--- src/rtl/alu_flags_wb.sv ---
// ALU writeback consumer: derives ZF/SF/PF, commits masked flags, evaluates
// x86 condition codes, and buffers results in a 2-entry queue toward writeback.
module alu_flags_wb #(
  parameter int W      = 32,
  parameter int DEST_W = 3
) (
  input  logic              clk,
  input  logic              rst_n,
  input  logic              in_valid,
  output logic              in_ready,
  input  logic [W-1:0]      in_result,
  input  logic              in_cf,
  input  logic              in_af,
  input  logic              in_of,
  input  logic [5:0]        in_fmask,
  input  logic [DEST_W-1:0] in_dest,
  input  logic              in_we,
  output logic              wb_valid,
  input  logic              wb_ready,
  output logic [W-1:0]      wb_result,
  output logic [DEST_W-1:0] wb_dest,
  output logic              wb_we,
  input  logic              flags_ld,
  input  logic [5:0]        flags_ld_val,
  output logic [5:0]        flags,
  input  logic [3:0]        cc_sel,
  output logic              cc_true
);

  localparam int F_CF = 0;
  localparam int F_PF = 1;
  localparam int F_AF = 2;
  localparam int F_ZF = 3;
  localparam int F_SF = 4;
  localparam int F_OF = 5;

  typedef struct packed {
    logic [W-1:0]      result;
    logic [DEST_W-1:0] dest;
    logic              we;
  } entry_t;

  entry_t      r_mem [2];
  logic        r_wr_ptr;
  logic        r_rd_ptr;
  logic [1:0]  r_count;
  logic [5:0]  r_flags;

  logic        w_enq;
  logic        w_deq;
  logic [5:0]  w_new_flags;
  logic [5:0]  w_next_flags;
  logic        w_base;

  assign in_ready = (r_count != 2'd2);
  assign wb_valid = (r_count != 2'd0);
  assign w_enq    = in_valid && in_ready;
  assign w_deq    = wb_valid && wb_ready;

  assign wb_result = r_mem[r_rd_ptr].result;
  assign wb_dest   = r_mem[r_rd_ptr].dest;
  assign wb_we     = r_mem[r_rd_ptr].we;
  assign flags     = r_flags;

  // Flags are derived from the word being accepted, so they commit at enqueue time.
  always_comb begin
    w_new_flags       = '0;
    w_new_flags[F_CF] = in_cf;
    w_new_flags[F_PF] = ~^in_result[7:0];
    w_new_flags[F_AF] = in_af;
    w_new_flags[F_ZF] = (in_result == '0);
    w_new_flags[F_SF] = in_result[W-1];
    w_new_flags[F_OF] = in_of;

    w_next_flags = r_flags;
    if (flags_ld) begin
      w_next_flags = flags_ld_val;
    end else if (w_enq) begin
      w_next_flags = (r_flags & ~in_fmask) | (w_new_flags & in_fmask);
    end
  end

  always_ff @(posedge clk) begin
    // NOTE: the two queue entries are reset so wb_* read as zero out of reset;
    // they are few enough that clearing them costs nothing worth avoiding.
    if (!rst_n) begin
      for (int i = 0; i < 2; i++) r_mem[i] <= '0;
      r_wr_ptr <= 1'b0;
      r_rd_ptr <= 1'b0;
      r_count  <= 2'd0;
      r_flags  <= 6'h00;
    end else begin
      if (w_enq) begin
        r_mem[r_wr_ptr] <= '{result: in_result, dest: in_dest, we: in_we};
        r_wr_ptr        <= ~r_wr_ptr;
      end
      if (w_deq) r_rd_ptr <= ~r_rd_ptr;
      case ({w_enq, w_deq})
        2'b10:   r_count <= r_count + 2'd1;
        2'b01:   r_count <= r_count - 2'd1;
        default: r_count <= r_count;
      endcase
      r_flags <= w_next_flags;
    end
  end

  // Jcc pairs: odd codes are the negation of the preceding even code.
  always_comb begin
    w_base = 1'b0;
    case (cc_sel[3:1])
      3'd0:    w_base = r_flags[F_OF];
      3'd1:    w_base = r_flags[F_CF];
      3'd2:    w_base = r_flags[F_ZF];
      3'd3:    w_base = r_flags[F_CF] | r_flags[F_ZF];
      3'd4:    w_base = r_flags[F_SF];
      3'd5:    w_base = r_flags[F_PF];
      3'd6:    w_base = r_flags[F_SF] ^ r_flags[F_OF];
      default: w_base = r_flags[F_ZF] | (r_flags[F_SF] ^ r_flags[F_OF]);
    endcase
    cc_true = w_base ^ cc_sel[0];
  end

endmodule

--- config.mk ---
export PLATFORM = ihp-sg13g2
export DESIGN_NAME = alu_flags_wb
export DESIGN_NICKNAME = d
export VERILOG_FILES = /design/src/rtl/alu_flags_wb.sv
export SDC_FILE = /design/constraint.sdc
export NUM_CORES = 1
export LEC_CHECK = 0
export BUFFER_PORTS_ARGS = -buffer_cell sg13g2_buf_2
export CAP_MARGIN = 20
export CORE_MARGIN = 20
export CORE_UTILIZATION = 50
export CTS_BUF_LIST = sg13g2_buf_4
export CTS_CLUSTER_DIAMETER = 120
export DETAILED_ROUTE_END_ITERATION = 10
export HOLD_SLACK_MARGIN = 0.06
export PLACE_DENSITY_LB_ADDON = 0.12
export SETUP_SLACK_MARGIN = 0.4
export SKIP_CTS_REPAIR_TIMING = 1
export SYNTH_ARGS = -nofsm -noshare
export SYNTH_HDL_FRONTEND = slang
export SYNTH_SLANG_ARGS = --single-unit
--- constraint.sdc ---
create_clock -name clk -period 1.97 [get_ports clk]
set_input_delay 0.4925 -clock clk [delete_from_list [all_inputs] [get_ports clk]]
set_output_delay 0.4925 -clock clk [all_outputs]
set_load 0.05 [all_outputs]
==> flow_metrics.py, run 1 <==
metrics = {
    "run_status": {
        "status": "complete, but fails checks",
        "violations": "max-fanout violations",
    },
    "sta": {
        "relSlewSlack_pct": 87.3,
        "fin_crit_ns": 1.75,
        "setup_violations": 0,
        "timing.hold.ws_ns": 0.296,
        "worst_pin_slew_ns": 0.319,
        "finalSetupTns_ns": 0,
        "hold_viol": 0,
        "fmax_mhz": 573,
        "rsz0062_at_grt": "true",
        "timing.final.crit_share_pct": 88.6,
        "drv_slew": 0,
        "fin_skew_ns": 0.00638,
        "drv_fanout": 1,
    },
    "drt": {
        "via_count": 3427,
        "ant_nets": 0,
        "first_pass_iters": 4,
        "metal3_length_mm": 6.67,
        "vias_per_cell": 5.28,
        "wl_metal4_um": 248,
        "first_iter_violations": 159,
        "post_drt_wl_per_cell_um": 23.3,
        "drt-metal2-wl_mm": 8.17,
        "drc": 0,
        "totalWireLength_mm": 15.1,
    },
    "die": {
        "taps": 0,
        "fp-row-count": 31,
        "start_util_pct": 51.9,
        "ioPinCount": 105,
        "die_w_um": 161,
        "die_height_um": 161,
        "die_area_um2": 26000,
        "core_area_um2": 14100,
    },
    "place": {
        "port_buffers": 104,
        "post-dp-hpwl_mm": 11.8,
        "place_area_um2": 8890,
        "gp_congestion": 0.538,
    },
    "critical_path": {
        "max_stage_delay_ns": 0.17,
        "crit_type": "input pin to primary output",
        "cp-start-kind": "input pin",
        "crit_fanout": 3,
        "crit_required_ns": 1.48,
        "endpoint_kind": "primary output",
        "worstPathArrival_ns": 1.25,
        "slowest_stage": "a221oi_1",
        "crit_chain": "buf_2 -> nand2b_1 -> a22oi_1 -> inv_1 -> a221oi_1 -> xnor2_1 -> buf_8",
    },
    "hold_path": {
        "hold_class": "register to register",
    },
    "final_layout": {
        "num_antenna_cells": 0,
        "layout_common_cells": "buf_2, nand2_1, tiehi",
        "area_delta_synth_final_pct": 30.2,
        "nFillCells": 722,
        "layout_commonest_cell": "buf_2",
        "seq_area_um2": 4070,
        "final_area_um2": 9550,
        "multiInputGateArea_um2": 2760,
        "layout-drive-gt1-share_pct": 21.6,
        "fin_nets": 698,
    },
    "yosys": {
        "synth.avg_cell_area_um2": 17.8,
        "synth_top_area_share_pct": 55.5,
        "syn_area_um2": 7330,
        "postSynthCellCount": 412,
        "synth.distinct_cells": 30,
        "synth_largest_area_cell": "dfrbpq_1",
        "yosys_register_bits": 83,
        "yosys_warnings": 1,
        "synthTopCellsByArea": "dfrbpq_1, mux2_1, nand2_1",
        "synth-seq-area-share_pct": 55.5,
    },
    "cts": {
        "path_clk_slew_ns": 0.05,
        "cts_max_level": 4,
        "tritoncts": "built",
        "cts_buffer_depth": 2,
        "cts_root_buffer": "buf_4",
        "clk_latency_ns": 0.29,
        "clock-sinks": 83,
        "cts_buffers": 17,
    },
    "pwr": {
        "p_leak_nw": 335,
        "irDropWorstVdd_uv": 8380,
        "p_per_area_nw_per_um2": 391,
    },
    "global_route": {
        "gr-total-overflow": 0,
        "grt_max_degree": 17,
        "grt_first_pass_wirelength_mm": 23.2,
        "gr-usage-all-layers_pct": 7.86,
        "antenna_found_initial": 0,
        "grt_pass1_vias": 3543,
    },
    "run": {
        "drv_cap": 0,
    },
}
[stage by stage]
| stage | total power, mW | util, % | setup slack (ns) | instances |
|---|---|---|---|---|
| finish | 3.73 | 67.6 | 0.225 | 649 |
| global route | 3.87 | 67.6 | 0.170 | 649 |
| CTS | 3.70 | 65.2 | 0.0781 | 641 |
| detailed placement | 2.98 | 62.9 | 0.227 | 611 |
| global placement | 2.97 | 62.9 | 0.286 | 611 |
| floorplan | 2.81 | - | 0.265 | 494 |
[sequential cells by signal, indices dropped and copies added (netlist names), named ones only]
name	cells
r_wr_ptr	1
r_count	2
flags	6
r_rd_ptr	1
r_mem	72
[cell families (layout without fill, tap and decap cells)]
| family | after synthesis | after routing | synth area share, % |
|---|---|---|---|
| AO/OA/AOI/OAI | 87 | 87 | 11.9 |
| XOR/XNOR | 11 | 11 | 2.18 |
| buffers and inverters | 67 | 222 | 6.83 |
| flip-flops | 83 | 83 | 55.5 |
| multiplexers | 41 | 41 | 10.1 |
| other | 1 | 83 | 0.0990 |
| AND/OR/NAND/NOR | 122 | 122 | 13.4 |
[cells in the mapped netlist]
cell and instances:
nor4_1 8, a21o_1 1, buf_1 10, dfrbpq_1 83, nor2b_1 1, mux2_1 41
or3_1 1, nand2_1 83, nand2b_1 3, buf_4 3, xor2_1 3, or2_2 1
nand2b_2 1, nand4_1 3, buf_8 3, and2_2 1, a22oi_1 37, or4_1 1
a221oi_1 1, tiehi 1, inv_1 41, o21ai_1 38, xnor2_1 8, a21oi_1 9
nor2_1 7, nor3_1 3, nand3b_1 1, a21oi_2 1, nand3_1 8, buf_2 10
[worst max-delay path: cells and delay by family]
kind            cells  cell delay [ns]
compound gates      2             0.27
xor+xnor            1             0.15
buf+inv             3             0.24
simple gates        1             0.09
[metal layers]
metal,global-route usage [%],up-vias,share of wire (%)
Metal4,0,0,1.6
Metal1,-,1840,-
Metal5,0,-,0
Metal2,20.4,1530,54
Metal3,12.0,57,44
[worst paths after layout]
check	start	endpoint	slack (ns)	cells past startpoint
setup / recovery	cc_sel[1]	cc_true	0.22	7
hold / removal	r_mem[1][22]	r_mem[1][22]	0.30	2
setup reg to reg	r_count[0]	r_mem[0][24]	0.60	7
hold reg to reg	r_mem[1][22]	r_mem[1][22]	0.30	2
[power by group]
group / switching, mW / internal (mW)
Clock: 0.393 / 0.335
Sequential: 0.0366 / 2.41
Combinational: 0.322 / 0.238
[cell type report]
type                       count  share of cell area, %
clock buffer                  17                   2.59
clock inverter                13                  0.741
inverter                      41                   2.34
multi-input combinational    261                   28.9
sequential                    83                   42.6
tie                           83                   6.31
timing repair buffer         151                   16.5
Note: power is estimated with default switching activity, not from simulation.
==> run 2, diff against run 1 <==
--- a/config.mk
+++ b/config.mk
@@ -9,5 +9,5 @@
 export CAP_MARGIN = 20
 export CORE_MARGIN = 20
-export CORE_UTILIZATION = 50
+export CORE_UTILIZATION = 45
 export CTS_BUF_LIST = sg13g2_buf_4
 export CTS_CLUSTER_DIAMETER = 120
@@ -15,5 +15,4 @@
 export HOLD_SLACK_MARGIN = 0.06
 export PLACE_DENSITY_LB_ADDON = 0.12
-export SETUP_SLACK_MARGIN = 0.4
 export SKIP_CTS_REPAIR_TIMING = 1
 export SYNTH_ARGS = -nofsm -noshare
==> constraint.sdc (replaced) <==
create_clock -name clk -period 1.97 [get_ports clk]
set_input_delay 0.0985 -clock clk [delete_from_list [all_inputs] [get_ports clk]]
set_output_delay 0.0985 -clock clk [all_outputs]
set_load 0.05 [all_outputs]
==> flow_metrics.py, run 2 (synthesis gave the netlist of run 1 again) <==
metrics = {
    "run_status": {
        "status": "complete, but fails checks",
        "violations": "max-fanout violations",
    },
    "sta": {
        "relSlewSlack_pct": 84.0,
        "setup_violations": 0,
        "drv_slew": 0,
        "fin_skew_ns": 0.00597,
        "timing.final.crit_share_pct": 76.6,
        "drv_fanout": 1,
        "fin_crit_ns": 1.51,
        "hold_viol": 0,
        "rsz0062_at_grt": "false",
        "fmax_mhz": 662,
        "worst_pin_slew_ns": 0.402,
        "finalSetupTns_ns": 0,
        "timing.final.ws_setup_ns": 0.460,
        "timing.hold.ws_ns": 0.0847,
    },
    "critical_path": {
        "crit_fanout": 8,
        "slowest_stage": "dlygate4sd3_1",
        "endpoint_kind": "register",
        "crit_chain": "dlygate4sd3_1 -> buf_2 -> buf_1 -> nand3_1 -> nor2_1 -> buf_1 -> nand2_1 -> o21ai_1 -> dlygate4sd3_1",
        "startpoint": "rst_n",
        "r2r_end": "r_mem[1][2]",
        "cp.depth": 9,
        "crit_type": "input pin to register",
        "worstPathArrival_ns": 1.68,
        "max_stage_delay_ns": 0.41,
        "reg2reg_slack_ns": 0.52,
        "cp-endpoint": "r_mem[1][2]",
        "path_buf_inv": 5,
        "reg2regPathDepth": 7,
        "cp-start-kind": "input pin",
        "crit_required_ns": 2.14,
        "crit_family": "buffers and inverters",
        "r2r-start": "r_count[0]",
    },
    "drt": {
        "via_count": 3533,
        "ant_nets": 0,
        "drc": 0,
        "totalWireLength_mm": 15.7,
        "first_iter_violations": 108,
        "first_pass_iters": 4,
        "post_drt_wl_per_cell_um": 22.9,
        "vias_per_cell": 5.13,
    },
    "die": {
        "die_height_um": 168,
        "die_area_um2": 28100,
        "ioPinCount": 105,
        "fp-row-count": 33,
        "core_area_um2": 15900,
        "die_w_um": 168,
        "taps": 0,
        "start_util_pct": 46.2,
    },
    "global_route": {
        "grt_max_degree": 17,
        "gr-usage-all-layers_pct": 7.33,
        "gr-total-overflow": 0,
        "antenna_found_initial": 0,
        "grt_first_pass_wirelength_mm": 23.5,
        "grt_pass1_vias": 3615,
    },
    "cts": {
        "cts_buffer_depth": 2,
        "cts_buffers": 17,
        "tritoncts": "built",
        "cts_max_level": 4,
        "clock-sinks": 83,
        "clk_latency_ns": 0.29,
        "cts_root_buffer": "buf_4",
        "path_clk_slew_ns": 0.05,
    },
    "final_layout": {
        "fin_nets": 738,
        "instances_no_fill": 689,
        "layout_commonest_cell": "buf_2",
        "seq_area_um2": 4070,
        "largest_register_ffs": 72,
        "layout_common_cells": "buf_2, nand2_1, dfrbpq_1, tiehi, inv_1",
        "final_util_pct": 63.0,
        "nFillCells": 849,
        "top_register": "r_mem",
        "multiInputGateArea_um2": 2760,
        "num_antenna_cells": 0,
        "area_delta_synth_final_pct": 36.3,
        "layout-drive-gt1-share_pct": 18.3,
    },
    "pwr": {
        "p_switching_mw": 0.754,
        "p_int_mw": 2.98,
        "irDropWorstVdd_uv": 4500,
        "switching_share_pct": 20.2,
        "p_seq_share_pct": 65.4,
        "p_comb_share_pct": 15.1,
        "p_leak_nw": 420,
        "p_per_area_nw_per_um2": 374,
        "pwr-share-clk_pct": 19.5,
    },
    "place": {
        "post-dp-hpwl_mm": 12.0,
        "gp_congestion": 0.541,
        "dp_cells": 609,
        "port_buffers": 104,
        "pre_cts_slack_ns": 0.600,
    },
    "hold_path": {
        "hold_class": "input pin to register",
    },
    "run": {
        "drv_cap": 0,
    },
}
run 2: cell types whose count changed in the layout (fill, tap and decap cells not counted), sizes merged:
cell / delta
dlygate4sd3: +50
buf: -10
run 2: worst min-delay path by stage:
stage                     cells after the start       start  slack [ns]           to
after global routing                          3    flags_ld        0.08     flags[1]
after floorplan                               2       in_we        0.19  r_mem[1][0]
after global placement                        3  in_dest[0]        0.27  r_mem[1][1]
final                                         3    flags_ld        0.08     flags[1]
after detailed placement                      3  in_dest[2]        0.27  r_mem[1][3]
after CTS                                     3  in_dest[2]       -0.03  r_mem[1][3]
run 2: per-layer routing:
layer / up-vias / track usage [%] / wire length, um
Metal4: 0 / 0 / 141
Metal1: 1925 / - / -
Metal3: 37 / 11.5 / 6830
Metal2: 1571 / 18.6 / 8770
Metal5: - / 0 / 0
run 2: per-stage QoR:
step | power (mW) | cell area (um^2)
detailed placement | 2.98 | 8870
CTS | 3.70 | 9180
floorplan | 2.81 | 7930
global placement | 2.97 | 8870
global route | 3.87 | 10000
finish | 3.73 | 10000
run 2: layout make-up:
cell class              count  area share (%)
clock buffers              17            2.47
clock inverters            13           0.708
inverters                  41            2.23
multi-input cells         261            27.6
flip-flops and latches     83            40.7
tie cells                  83            6.02
repair buffers            191            20.3
run 2: power by group through the flow:
stage	clock, mW	sequential, mW	combinational [mW]
6_report	0.728	2.44	0.564
5_1_grt	0.816	2.45	0.610
4_1_cts	0.752	2.44	0.504
3_5_place_dp	0	2.47	0.502
3_3_place_gp	0	2.47	0.496
2_1_floorplan	0	2.47	0.337
run 2: worst min-delay path, cell delays in order:
cell	delay, ns
buf_2	0.10
nand3_1	0.05
nand3_1	0.07
==> run 3, diff against run 2 <==
- clock period: 1.97 -> 1.3 ns (I/O delays scaled with it)
==> flow_metrics.py, run 3 (synthesis gave the netlist of run 1 again) <==
metrics = {
    "run_status": {
        "status": "complete, but fails checks",
        "violations": "max-fanout violations",
    },
    "die": {
        "die_height_um": 168,
        "start_util_pct": 46.2,
        "taps": 0,
        "die_area_um2": 28100,
        "fp-row-count": 33,
        "ioPinCount": 105,
        "core_area_um2": 15900,
        "die_w_um": 168,
    },
    "global_route": {
        "grt_max_degree": 17,
        "gr-usage-all-layers_pct": 7.58,
        "grt_first_pass_wirelength_mm": 24.0,
        "gr-total-overflow": 0,
        "grt_pass1_vias": 3617,
        "antenna_found_initial": 0,
    },
    "final_layout": {
        "final_util_pct": 64.3,
        "instances_no_fill": 698,
        "layout-drive-gt1-share_pct": 20.5,
        "layout_commonest_cell": "buf_2",
        "num_antenna_cells": 0,
        "final_area_um2": 10200,
        "largest_register_ffs": 72,
        "layout_common_cells": "buf_2, nand2_1, tiehi",
        "fin_nets": 747,
        "top_register": "r_mem",
        "area_delta_synth_final_pct": 39.2,
        "nFillCells": 815,
    },
    "sta": {
        "worst_pin_slew_ns": 0.248,
        "setup_violations": 0,
        "fin_skew_ns": 0.00579,
        "hold_viol": 0,
        "drv_fanout": 1,
        "fin_crit_ns": 1.24,
        "relSlewSlack_pct": 90.1,
        "timing.final.crit_share_pct": 95.7,
        "timing.final.ws_setup_ns": 0.0556,
        "timing.hold.ws_ns": 0.0923,
        "drv_slew": 0,
        "fmax_mhz": 804,
        "rsz0062_at_grt": "true",
    },
    "critical_path": {
        "crit_fanout": 4,
        "max_stage_delay_ns": 0.21,
        "worstPathArrival_ns": 1.18,
        "endpoint_kind": "primary output",
        "cp-start-kind": "register",
        "crit_required_ns": 1.24,
        "slowest_stage": "dfrbpq_2",
        "crit_chain": "xor2_1 -> a22oi_1 -> inv_1 -> a221oi_1 -> xnor2_1 -> buf_8",
        "crit_type": "register to primary output",
    },
    "drt": {
        "drc": 0,
        "drt-metal2-wl_mm": 8.82,
        "first_pass_iters": 4,
        "post_drt_wl_per_cell_um": 23.1,
        "metal3_length_mm": 7.08,
        "via_count": 3572,
        "totalWireLength_mm": 16.1,
        "wl_metal4_um": 238,
        "first_iter_violations": 146,
        "vias_per_cell": 5.12,
        "ant_nets": 0,
    },
    "pwr": {
        "irDropWorstVdd_uv": 10600,
        "p_switching_mw": 1.16,
        "p_seq_share_pct": 64.8,
        "p_comb_share_pct": 15.7,
        "switching_share_pct": 20.3,
        "pwr-share-clk_pct": 19.5,
        "p_int_mw": 4.55,
        "p_per_area_nw_per_um2": 560,
        "p_leak_nw": 415,
    },
    "hold_path": {
        "hold_class": "input pin to register",
    },
    "place": {
        "pre_cts_slack_ns": 0.0980,
        "gp_congestion": 0.540,
        "place_area_um2": 8980,
        "port_buffers": 104,
        "post-dp-hpwl_mm": 12.2,
        "dp_cells": 614,
    },
    "cts": {
        "cts_buffers": 17,
        "cts_root_buffer": "buf_4",
        "tritoncts": "built",
        "clock-sinks": 83,
        "cts_max_level": 4,
        "clk_latency_ns": 0.29,
        "path_clk_slew_ns": 0.05,
        "cts_buffer_depth": 2,
    },
    "run": {
        "drv_cap": 0,
    },
}
==> run 3: cell types whose count changed in the layout (fill, tap and decap cells not counted), sizes merged <==
cell,delta
buf,+6
dlygate4sd3,+3
==> run 3: routing by layer <==
layer / vias to the layer above / global-route usage (%) / part of all wire [%]
Metal1: 1946 / - / -
Metal2: 1574 / 18.9 / 55
Metal3: 50 / 12.2 / 44
Metal4: 2 / 0 / 1.5
Metal5: - / 0 / 0.012
==> run 3: final cells by class <==
| cell class | instances | area [um^2] | share of cell area (%) |
|---|---|---|---|
| flip-flops and latches | 83 | 4070 | 39.9 |
| multi-input cells | 261 | 2760 | 27.0 |
| clock buffers | 17 | 247 | 2.42 |
| inverters | 41 | 223 | 2.19 |
| clock inverters | 13 | 70.8 | 0.693 |
| repair buffers | 200 | 2230 | 21.9 |
| tie cells | 83 | 602 | 5.90 |
==> run 3: power groups by stage <==
stage | sequential, mW | clock [mW] | combinational, mW
6_report | 3.71 | 1.11 | 0.898
5_1_grt | 3.71 | 1.24 | 0.972
3_3_place_gp | 3.75 | 0 | 0.777
4_1_cts | 3.70 | 1.14 | 0.789
3_5_place_dp | 3.75 | 0 | 0.787
2_1_floorplan | 3.75 | 0 | 0.511
==> run 3: worst max-delay path: cells and delay by family (launching register included) <==
| family | cells | cell delay (ns) |
|---|---|---|
| xor+xnor | 2 | 0.27 |
| compound gates | 2 | 0.25 |
| flops | 1 | 0.21 |
| buf+inv | 2 | 0.17 |
==> run 3: path summary, 6_finish.rpt <==
kind	slack, ns	startpoint	to	depth (start not counted)
min	0.09	in_af	flags[2]	4
max	0.06	flags[5]	cc_true	6
min reg2reg	0.30	r_mem[1][17]	r_mem[1][17]	2
max reg2reg	0.08	r_count[0]	r_mem[0][15]	6
==> run 3: stage by stage <==
| step | power, mW | setup TNS, ns |
|---|---|---|
| after floorplan | 4.26 | 0 |
| after global placement | 4.52 | 0 |
| after detailed placement | 4.54 | 0 |
| after CTS | 5.63 | -0.179 |
| after global routing | 5.92 | -0.0461 |
| final | 5.72 | 0 |
